[src/rtl/writeback_arbiter.sv]
// writeback_arbiter
//   Shares the single register-file write port among four result streams
//   (0 alu, 1 fpu, 2 mem, 3 misc). Each stream has its own FIFO. A
//   round-robin arbiter drains the FIFOs, one write per cycle in total.
//   The block also drives a stall back to the decoder and answers a
//   pending-write hazard query for the register-read stage.
// Ports:
//   clk, reset               clock; synchronous active-high reset
//   enable_*/addr_*/data_*/float_*   per-source write requests
//   write_enable/addr/data/float     registered register-file write port
//   stall                    registered; some FIFO is at or above STALL_LEVEL
//   pending                  some FIFO is non-empty, or a write is on the port
//   query_addr/query_float   register being read by the issue stage
//   query_hit                a matching write is queued or on the port
//   overflow                 sticky; a push was dropped because its FIFO was full
module writeback_arbiter #(
    parameter int unsigned DEPTH       = 4,
    parameter int unsigned STALL_LEVEL = 2
) (
    input  logic        clk,
    input  logic        reset,
    input  logic        enable_alu,
    input  logic        enable_fpu,
    input  logic        enable_mem,
    input  logic        enable_misc,
    input  logic [4:0]  addr_alu,
    input  logic [4:0]  addr_fpu,
    input  logic [4:0]  addr_mem,
    input  logic [4:0]  addr_misc,
    input  logic [31:0] data_alu,
    input  logic [31:0] data_fpu,
    input  logic [31:0] data_mem,
    input  logic [31:0] data_misc,
    input  logic        float_alu,
    input  logic        float_fpu,
    input  logic        float_mem,
    input  logic        float_misc,
    output logic        write_enable,
    output logic [4:0]  write_addr,
    output logic [31:0] write_data,
    output logic        write_float,
    output logic        stall,
    output logic        pending,
    input  logic [4:0]  query_addr,
    input  logic        query_float,
    output logic        query_hit,
    output logic        overflow
);
    localparam int unsigned PW   = (DEPTH > 1) ? $clog2(DEPTH) : 1;
    localparam int unsigned CW   = $clog2(DEPTH + 1);
    localparam int unsigned NSRC = 4;

    logic [NSRC-1:0]  src_en;
    logic [NSRC-1:0]  src_float;
    logic [4:0]       src_addr [NSRC];
    logic [31:0]      src_data [NSRC];

    logic [4:0]       q_addr  [NSRC][DEPTH];
    logic [31:0]      q_data  [NSRC][DEPTH];
    logic [DEPTH-1:0] q_float [NSRC];
    logic [DEPTH-1:0] q_valid [NSRC];
    logic [PW-1:0]    rd_ptr  [NSRC];
    logic [PW-1:0]    wr_ptr  [NSRC];
    logic [CW-1:0]    count   [NSRC];
    logic [CW-1:0]    count_next [NSRC];

    logic [1:0]       rr_ptr;
    logic [1:0]       gnt_idx;
    logic             gnt_any;
    logic [NSRC-1:0]  non_empty, accept, full, pop, push, drop;
    logic             stall_next;

    always_comb begin
        src_en       = {enable_misc, enable_mem, enable_fpu, enable_alu};
        src_float    = {float_misc, float_mem, float_fpu, float_alu};
        src_addr[0]  = addr_alu;
        src_addr[1]  = addr_fpu;
        src_addr[2]  = addr_mem;
        src_addr[3]  = addr_misc;
        src_data[0]  = data_alu;
        src_data[1]  = data_fpu;
        src_data[2]  = data_mem;
        src_data[3]  = data_misc;
    end

    always_comb begin
        non_empty  = '0;
        accept     = '0;
        full       = '0;
        pop        = '0;
        push       = '0;
        drop       = '0;
        gnt_any    = 1'b0;
        gnt_idx    = rr_ptr;
        stall_next = 1'b0;
        for (int unsigned s = 0; s < NSRC; s++) begin
            non_empty[s] = (count[s] != '0);
        end
        // Search starts at the round-robin pointer; the 2-bit sum wraps 3->0.
        for (int unsigned k = 0; k < NSRC; k++) begin
            if (!gnt_any && non_empty[rr_ptr + 2'(k)]) begin
                gnt_any = 1'b1;
                gnt_idx = rr_ptr + 2'(k);
            end
        end
        for (int unsigned s = 0; s < NSRC; s++) begin
            // Integer r0 is never written, so it is dropped before queuing.
            accept[s] = src_en[s] && ((src_addr[s] != '0) || src_float[s]);
            full[s]   = (count[s] == CW'(DEPTH));
            pop[s]    = gnt_any && (gnt_idx == 2'(s));
            push[s]   = accept[s] && (!full[s] || pop[s]);
            drop[s]   = accept[s] && full[s] && !pop[s];
            count_next[s] = count[s] + CW'(push[s]) - CW'(pop[s]);
            if (count_next[s] >= CW'(STALL_LEVEL)) begin
                stall_next = 1'b1;
            end
        end
    end

    always_ff @(posedge clk) begin
        if (reset) begin
            for (int unsigned s = 0; s < NSRC; s++) begin
                rd_ptr[s]  <= '0;
                wr_ptr[s]  <= '0;
                count[s]   <= '0;
                q_valid[s] <= '0;
            end
            rr_ptr       <= '0;
            write_enable <= 1'b0;
            write_addr   <= '0;
            write_data   <= '0;
            write_float  <= 1'b0;
            stall        <= 1'b0;
            overflow     <= 1'b0;
        end else begin
            for (int unsigned s = 0; s < NSRC; s++) begin
                count[s] <= count_next[s];
                // When full, push and pop address the same slot; the
                // later set must win over the clear.
                if (pop[s]) begin
                    rd_ptr[s]                <= rd_ptr[s] + 1'b1;
                    q_valid[s][rd_ptr[s]]    <= 1'b0;
                end
                if (push[s]) begin
                    wr_ptr[s]                <= wr_ptr[s] + 1'b1;
                    q_valid[s][wr_ptr[s]]    <= 1'b1;
                end
            end
            if (|drop) begin
                overflow <= 1'b1;
            end
            stall        <= stall_next;
            write_enable <= gnt_any;
            if (gnt_any) begin
                write_addr  <= q_addr[gnt_idx][rd_ptr[gnt_idx]];
                write_data  <= q_data[gnt_idx][rd_ptr[gnt_idx]];
                write_float <= q_float[gnt_idx][rd_ptr[gnt_idx]];
                rr_ptr      <= gnt_idx + 2'd1;
            end
        end
    end

    // Payload storage needs no reset; q_valid and count qualify it.
    always_ff @(posedge clk) begin
        for (int unsigned s = 0; s < NSRC; s++) begin
            if (push[s]) begin
                q_addr[s][wr_ptr[s]]  <= src_addr[s];
                q_data[s][wr_ptr[s]]  <= src_data[s];
                q_float[s][wr_ptr[s]] <= src_float[s];
            end
        end
    end

    always_comb begin
        pending = (|non_empty) || write_enable;
    end

    always_comb begin
        query_hit = 1'b0;
        if ((query_addr != '0) || query_float) begin
            if (write_enable && (write_addr == query_addr) && (write_float == query_float)) begin
                query_hit = 1'b1;
            end
            for (int unsigned s = 0; s < NSRC; s++) begin
                for (int unsigned i = 0; i < DEPTH; i++) begin
                    if (q_valid[s][i] && (q_addr[s][i] == query_addr) &&
                        (q_float[s][i] == query_float)) begin
                        query_hit = 1'b1;
                    end
                end
            end
        end
    end

endmodule

[config.mk]
export PLATFORM = ihp-sg13g2
export DESIGN_NAME = writeback_arbiter
export DESIGN_NICKNAME = d
export VERILOG_FILES = /design/src/rtl/writeback_arbiter.sv
export SDC_FILE = /design/constraint.sdc
export NUM_CORES = 1
export LEC_CHECK = 0
export BUFFER_PORTS_ARGS = -buffer_cell sg13g2_buf_2
export CORE_MARGIN = 18
export CORE_UTILIZATION = 35
export CTS_CLUSTER_SIZE = 5
export DETAILED_ROUTE_END_ITERATION = 10
export HOLD_SLACK_MARGIN = 0.15
export PLACE_DENSITY = 0.63
export SYNTH_ARGS = -nofsm -noshare
export SYNTH_HDL_FRONTEND = slang
export SYNTH_SLANG_ARGS = --single-unit
[constraint.sdc]
create_clock -name clk -period 5.7 [get_ports clk]
set_clock_uncertainty 0.05 [all_clocks]
set_input_delay 0.285 -clock clk [delete_from_list [all_inputs] [get_ports clk]]
set_output_delay 0.285 -clock clk [all_outputs]
set_load 0.01 [all_outputs]
==> key figures, run 1 <==
Clock tree
  – CTS tree: built
  – Clock slew at reported path FFs: 0.02 ns
  – Root buffer cell: buf_16
  – Clock latency on the worst-skew pair: 0.41 ns
  – Clock Tree Buf Depth: 4
  – CTS Sinks: 695
  – H-tree depth: 5
  – Total CTS buffers: 188
  – Post-CTS sizing: 0

STA
  – Final hold viol count: 0
  – Fmax: 284 MHz
  – Setup violators final: 0
  – Max-fanout violation count: 1
  – Min Tclk post-route: 3.53 ns
  – Final setup TNS: 0 ns
  – Slew Limit Headroom: 61.8%
  – RSZ-0062 raised after global routing: false
  – Worst slew pin tran: 0.957 ns
  – Final cycle utilization of the critical path: 61.8%
  – Worst setup margin: 2.17 ns
  – Max-slew violations: 0

Power and ir drop
  – PwrDens: 304 nW/µm²
  – Peak supply drop: 9.35 mV
  – Lkg Pwr: 6600 nW

Finish
  – Share of layout cells above drive strength 1: 10.7%
  – Number of diodes: 0
  – Synth-to-Final Area Change: 27.7%
  – Fillers: 9804
  – Final nets: 4101

Die
  – Rows: 110
  – Initial Util: 35.2%
  – Die Ht: 454 µm
  – Area of the core: 174000 µm²
  – IO Pins: 207
  – Die W: 454 µm
  – Die area: 206000 µm²
  – Well Taps: 0

Worst hold path
  – HP Class: flip-flop to flip-flop

Placement
  – HPWL after DPL: 107000 µm
  – IO buf count: 206
  – Routability cong.: 0.489
  – Place WS: 2.25 ns

Yosys
  – Cell Area, Synth: 61300 µm²
  – Yosys cell types: 38
  – Seq/Total Area, Yosys: 55.6%
  – Syn avg cell area: 22.6 µm²
  – Synth Instances: 2714
  – Seq cells post-synth: 695
  – YS warnings: 1

Global route
  – Largest net degree at the start of global routing: 17
  – Grt ovf: 0
  – Overall Global Routing Usage: 8.64%
  – Antenna violations before repair: 1
  – Global-route wire length before repair: 203000 µm
  – Vias in the first global route: 24905

Worst setup path
  – Required time of the critical path: 5.93 ns
  – Critical path type: flip-flop to flip-flop
  – Worst setup EP type: flip-flop
  – Crit Path Max Fanout: 8
  – Worst EP arrival: 3.76 ns
  – Worst Setup Start Kind: flip-flop

Drt
  – Vias per cell: 5.97
  – Drc violations: 0
  – Post-route ant nets: 0
  – Routed len/inst: 35.6 µm
  – Routed WL: 140000 µm
  – TritonRoute pass-1 iters: 5
  – Iteration-0 DRC Markers: 1377
  – Total number of vias: 23559

Status
  – Failing checks: fanout limit
  – Status: complete, but fails checks

Run
  – Max Cap Viol: 0
==> where the power goes <==
group          internal (W)  switching, W  total, W
combinational       0.00306       0.00359   0.00666
clock               0.00506       0.00194   0.00701
sequential          0.00927      0.000840    0.0101
total                0.0174       0.00638    0.0238
==> worst max-delay path: stages (launching register included) <==
cell      delay (ns)
dfrbpq_1        0.23
nor3_1          0.46
nand2_2         0.14
a221oi_1        0.45
o21ai_1         0.34
nor3_1          0.79
buf_1           0.41
buf_1           0.31
mux2_1          0.22
==> cells in the mapped netlist, drive strengths merged <==
library cell	count	area (µm²)
mux2	762	13800
dfrbpq	695	34000
buf	273	3300
nand2	221	1610
a22oi	197	2140
a221oi	81	1180
a21oi	79	722
o21ai	71	644
xnor2	68	987
xor2	53	769
nor2	43	316
nor4	28	327
inv	27	149
nor3	24	261
nand4	19	207
nand3	18	163
or2	10	90.7
nor2b	8	72.6
or3	8	102
a21o	6	76.2
and2	5	45.4
and3	5	63.5
nand3b	4	50.8
or4	4	58.1
and4	2	29.0
nand2b	2	18.1
tiehi	1	7.26
==> per-stage QoR <==
| stage | instances | utilization [%] | hold WS, ns | cell area [µm²] | total power [W] |
|---|---|---|---|---|---|
| 6_report | 3946 | 45.0 | 0.263 | 78200 | 0.0238 |
| 5_1_grt | 3946 | 45.0 | 0.271 | 78200 | 0.0248 |
| 4_1_cts | 3946 | 45.0 | 0.259 | 78200 | 0.0238 |
| 3_5_place_dp | 3594 | 38.4 | 0.258 | 66700 | 0.0167 |
| 3_3_place_gp | 3594 | 38.4 | 0.255 | 66700 | 0.0166 |
| 2_1_floorplan | 3408 | - | 0.234 | 66300 | 0.0150 |
==> cells by family after synthesis <==
family	after synthesis	share of synthesized area [%]
simple gates	401	5.58
buf+inv	300	5.63
mux	762	22.6
flops	695	55.6
compound gates	434	7.76
xor+xnor	121	2.87
other cells	1	0.0118
==> layer usage <==
metal   wire, µm  up-vias  global-route usage [%]
Metal2     74200    10966                    21.1
Metal4      3140        4                  0.0902
Metal1         -    12144                       -
Metal3     62900      445                    14.1
Metal5        27        -                       0
==> cell type report <==
| cell class | instances | area, µm² | area share (%) |
|---|---|---|---|
| Tie cell | 695 | 5040 | 6.45 |
| Inverter | 27 | 149 | 0.190 |
| Sequential cell | 695 | 34000 | 43.5 |
| Multi-Input combinational cell | 1718 | 23800 | 30.4 |
| Clock buffer | 199 | 9030 | 11.5 |
| Timing Repair Buffer | 612 | 6210 | 7.94 |
==> worst paths after layout <==
check | from | to | slack [ns] | depth (start not counted)
hold / removal | wr_ptr[2][1]$_SDFFCE_PN0P_ | wr_ptr[2][1]$_SDFFCE_PN0P_ | 0.26 | 2
setup / recovery | count[0][2]$_SDFF_PP0_ | q_data[1][86]$_DFFE_PP_ | 2.17 | 8
hold reg to reg | wr_ptr[2][1]$_SDFFCE_PN0P_ | wr_ptr[2][1]$_SDFFCE_PN0P_ | 0.26 | 2
setup reg to reg | count[0][2]$_SDFF_PP0_ | q_data[1][86]$_DFFE_PP_ | 2.17 | 8
==> registers in the layout, indices dropped and copies added (netlist names), 8 cells and up <==
| signal | cells |
|---|---|
| wr_ptr | 8 |
| rd_ptr | 8 |
| count | 12 |
| q_data | 512 |
| write_data | 32 |
| q_valid | 16 |
| q_addr | 80 |
| q_float | 16 |
==> layout by cell type, fill, tap and decap left out <==
cell,count
a21o_1,6
a21oi_1,78
a21oi_2,1
a221oi_1,81
a22oi_1,197
and2_1,5
and3_1,4
and3_2,1
and4_1,2
buf_1,250
buf_16,199
buf_2,209
dfrbpq_1,695
dlygate4sd3_1,153
inv_1,26
inv_2,1
mux2_1,762
nand2_1,218
nand2_2,3
nand2b_1,2
nand3_1,18
nand3b_1,4
nand4_1,19
nor2_1,42
nor2_2,1
nor2b_1,8
nor3_1,18
nor3_2,6
nor4_1,26
nor4_2,2
o21ai_1,71
or2_1,10
or3_1,8
or4_1,4
tiehi,695
xnor2_1,68
xor2_1,53
==> what timing repair did <==
item / CTS / global route
hold buffers: 153 / 0
endpoints found under the hold margin: 610 / 0
setup buffers: 0 / 0
Power figures use the tool's default switching activity.
==> run 2: changes to the inputs <==
- clock period: 5.7 -> 3.6 ns (I/O delays scaled with it)
==> key figures, run 2 (synthesis results as in run 1) <==
Clock tree
  – Cts hold-fix bufs: 153 (unchanged)
  – H-tree depth: 5 (unchanged)
  – Post-CTS sizing: 0 (unchanged)
  – Clock slew at reported path FFs: 0.02 ns (about the same)
  – Total CTS buffers: 188 (unchanged)
  – CTS tree: built
  – Clock latency on the worst-skew pair: 0.41 ns (about the same)
  – Root buffer cell: buf_16
  – CTS Sinks: 695 (unchanged)
  – # Post-CTS Setup Buffers: 0 (unchanged)
  – Clock Tree Buf Depth: 4 (unchanged)

Finish
  – Fillers: 9785 (-0.19%)
  – Multi-input logic area: 23800 µm² (unchanged)
  – Register area: 34000 µm² (unchanged)
  – Most frequent cells in the layout: mux2_1 (762), dfrbpq_1 (695), tiehi (695), buf_1 (257), buf_2 (229)
  – Most common cell after layout, fill and taps aside: mux2_1
  – Max reg flops: 512 (unchanged)
  – Post-Route Utilization: 45.2% (+0.21 points)
  – Synth-to-Final Area Change: 28.3%
  – Share of layout cells above drive strength 1: 11.3% (+0.61 points)
  – Number of diodes: 0 (unchanged)
  – Final nets: 4136 (+0.85%)

Power and ir drop
  – Peak supply drop: 11.3 mV (+21%)
  – Lkg Pwr: 6580 nW (-0.25%)
  – PwrDens: 481 nW/µm² (+58%)
  – Tot Pwr: 0.0378 W (+59%)

STA
  – Max-fanout violation count: 1 (unchanged)
  – Fmax: 335 MHz (+18%)
  – Setup violators final: 0 (unchanged)
  – Final hold viol count: 0 (unchanged)
  – Slew Limit Headroom: 66.6% (+4.8 points)
  – Max-slew violations: 0 (unchanged)
  – RSZ-0062 raised after global routing: false
  – Final hold slack: 0.213 ns (-0.0497 ns)
  – Min Tclk post-route: 2.99 ns (-0.538 ns)
  – Final cycle utilization of the critical path: 83.0% (+21 points)
  – Worst slew pin tran: 0.837 ns (-0.120 ns)
  – Worst setup margin: 0.613 ns (-1.56 ns)
  – Final setup TNS: 0 ns (unchanged)

Worst hold path
  – Hold Startpoint: enable_misc
  – HP Class: primary input to flip-flop
  – Worst hold stages: 5 (+3)
  – Hold endpoint: overflow$_SDFFE_PP0P_

Drt
  – Post-route ant nets: 0 (unchanged)
  – Vias per cell: 6.00 (+0.49%)
  – Total number of vias: 23884 (+1.4%)
  – Iteration-0 DRC Markers: 1246 (-9.5%)
  – Routed WL: 143000 µm (+1.8%)
  – Drc violations: 0 (unchanged)
  – TritonRoute pass-1 iters: 5 (unchanged)
  – Routed len/inst: 35.9 µm (+0.92%)

Worst setup path
  – Reg2reg setup slack: 0.61 ns (-1.56 ns)
  – Worst EP arrival: 3.22 ns (-0.54 ns)
  – Worst Setup Start Kind: flip-flop
  – Startpoint of the worst register-to-register path: count[1][1]$_SDFF_PP0_
  – Required time of the critical path: 3.83 ns (-2.10 ns)
  – Critical path type: flip-flop to flip-flop
  – Worst setup EP type: flip-flop
  – Crit Path Max Fanout: 8 (unchanged)
  – Reg-to-reg endpoint: q_data[0][68]$_DFFE_PP_
  – R2r worst-path depth: 10 (+2)

Die
  – Well Taps: 0 (unchanged)
  – Rows: 110 (unchanged)
  – Die Ht: 454 µm (unchanged)
  – Die area: 206000 µm² (unchanged)
  – Area of the core: 174000 µm² (unchanged)
  – Die W: 454 µm (unchanged)
  – IO Pins: 207 (unchanged)
  – Initial Util: 35.2% (unchanged)

Status
  – Failing checks: fanout limit
  – Status: complete, but fails checks

Global route
  – Largest net degree at the start of global routing: 17 (unchanged)
  – Overall Global Routing Usage: 8.79% (+0.15 points)
  – Antenna violations before repair: 2 (+1)
  – Vias in the first global route: 25430 (+2.1%)
  – Grt ovf: 0 (unchanged)
  – Global-route wire length before repair: 206000 µm (+1.4%)

Run
  – Max Cap Viol: 0 (unchanged)

Placement
  – Place WS: 0.592 ns (-1.66 ns)
  – IO buf count: 206 (unchanged)
  – HPWL after DPL: 109000 µm (+2.6%)
  – Routability cong.: 0.502 (+2.5%)
-- run 2: where the power goes --
group / internal (W) / total, W / switching, W
Sequential: 0.0147 / 0.0161 / 0.00141
Clock: 0.00801 / 0.0111 / 0.00307
Combinational: 0.00495 / 0.0107 / 0.00571
Total: 0.0276 / 0.0378 / 0.0102
-- run 2: per-layer routing --
layer	part of all wire, %	global-route usage, %	routed length [µm]
Metal3	46	15.0	66300
Metal4	2.4	0.0781	3420
Metal2	51	20.6	73100
Metal5	0.043	0	61
-- run 2: critical path, cell delays in order, from the launching register on --
cell	delay (ns)
dfrbpq_1	0.23
nor3_2	0.16
buf_1	0.20
a221oi_1	0.16
o21ai_1	0.39
nor4_2	0.15
nor2_2	0.12
nand2_1	0.13
nor2_1	0.65
buf_1	0.40
mux2_1	0.23
-- run 2: how the worst max path moves through the flow --
stage                           start                    endpoint  slack, ns
6_report       count[1][1]$_SDFF_PP0_     q_data[0][68]$_DFFE_PP_       0.61
5_1_grt        count[1][1]$_SDFF_PP0_     q_data[0][68]$_DFFE_PP_       0.35
4_1_cts        count[1][1]$_SDFF_PP0_     q_data[0][68]$_DFFE_PP_       0.58
3_5_place_dp   count[1][1]$_SDFF_PP0_     q_data[0][66]$_DFFE_PP_       0.59
3_3_place_gp   rr_ptr[1]$_SDFFE_PP0P_     q_data[0][66]$_DFFE_PP_       0.64
2_1_floorplan  count[2][0]$_SDFF_PP0_  write_data[0]$_SDFFE_PP0P_       1.77
-- run 2: through the flow --
stage                     cell area [µm²]  instances
final                               78600       3981
after global routing                78600       3981
after CTS                           78600       3981
after detailed placement            67100       3629
after global placement              67100       3629
after floorplan                     66300       3408
-- run 2: area by class of cell --
cell class	count	area share [%]
timing repair buffer	647	8.37
tie	695	6.42
clock buffer	199	11.5
multi-input combinational	1718	30.2
sequential	695	43.3
inverter	27	0.189
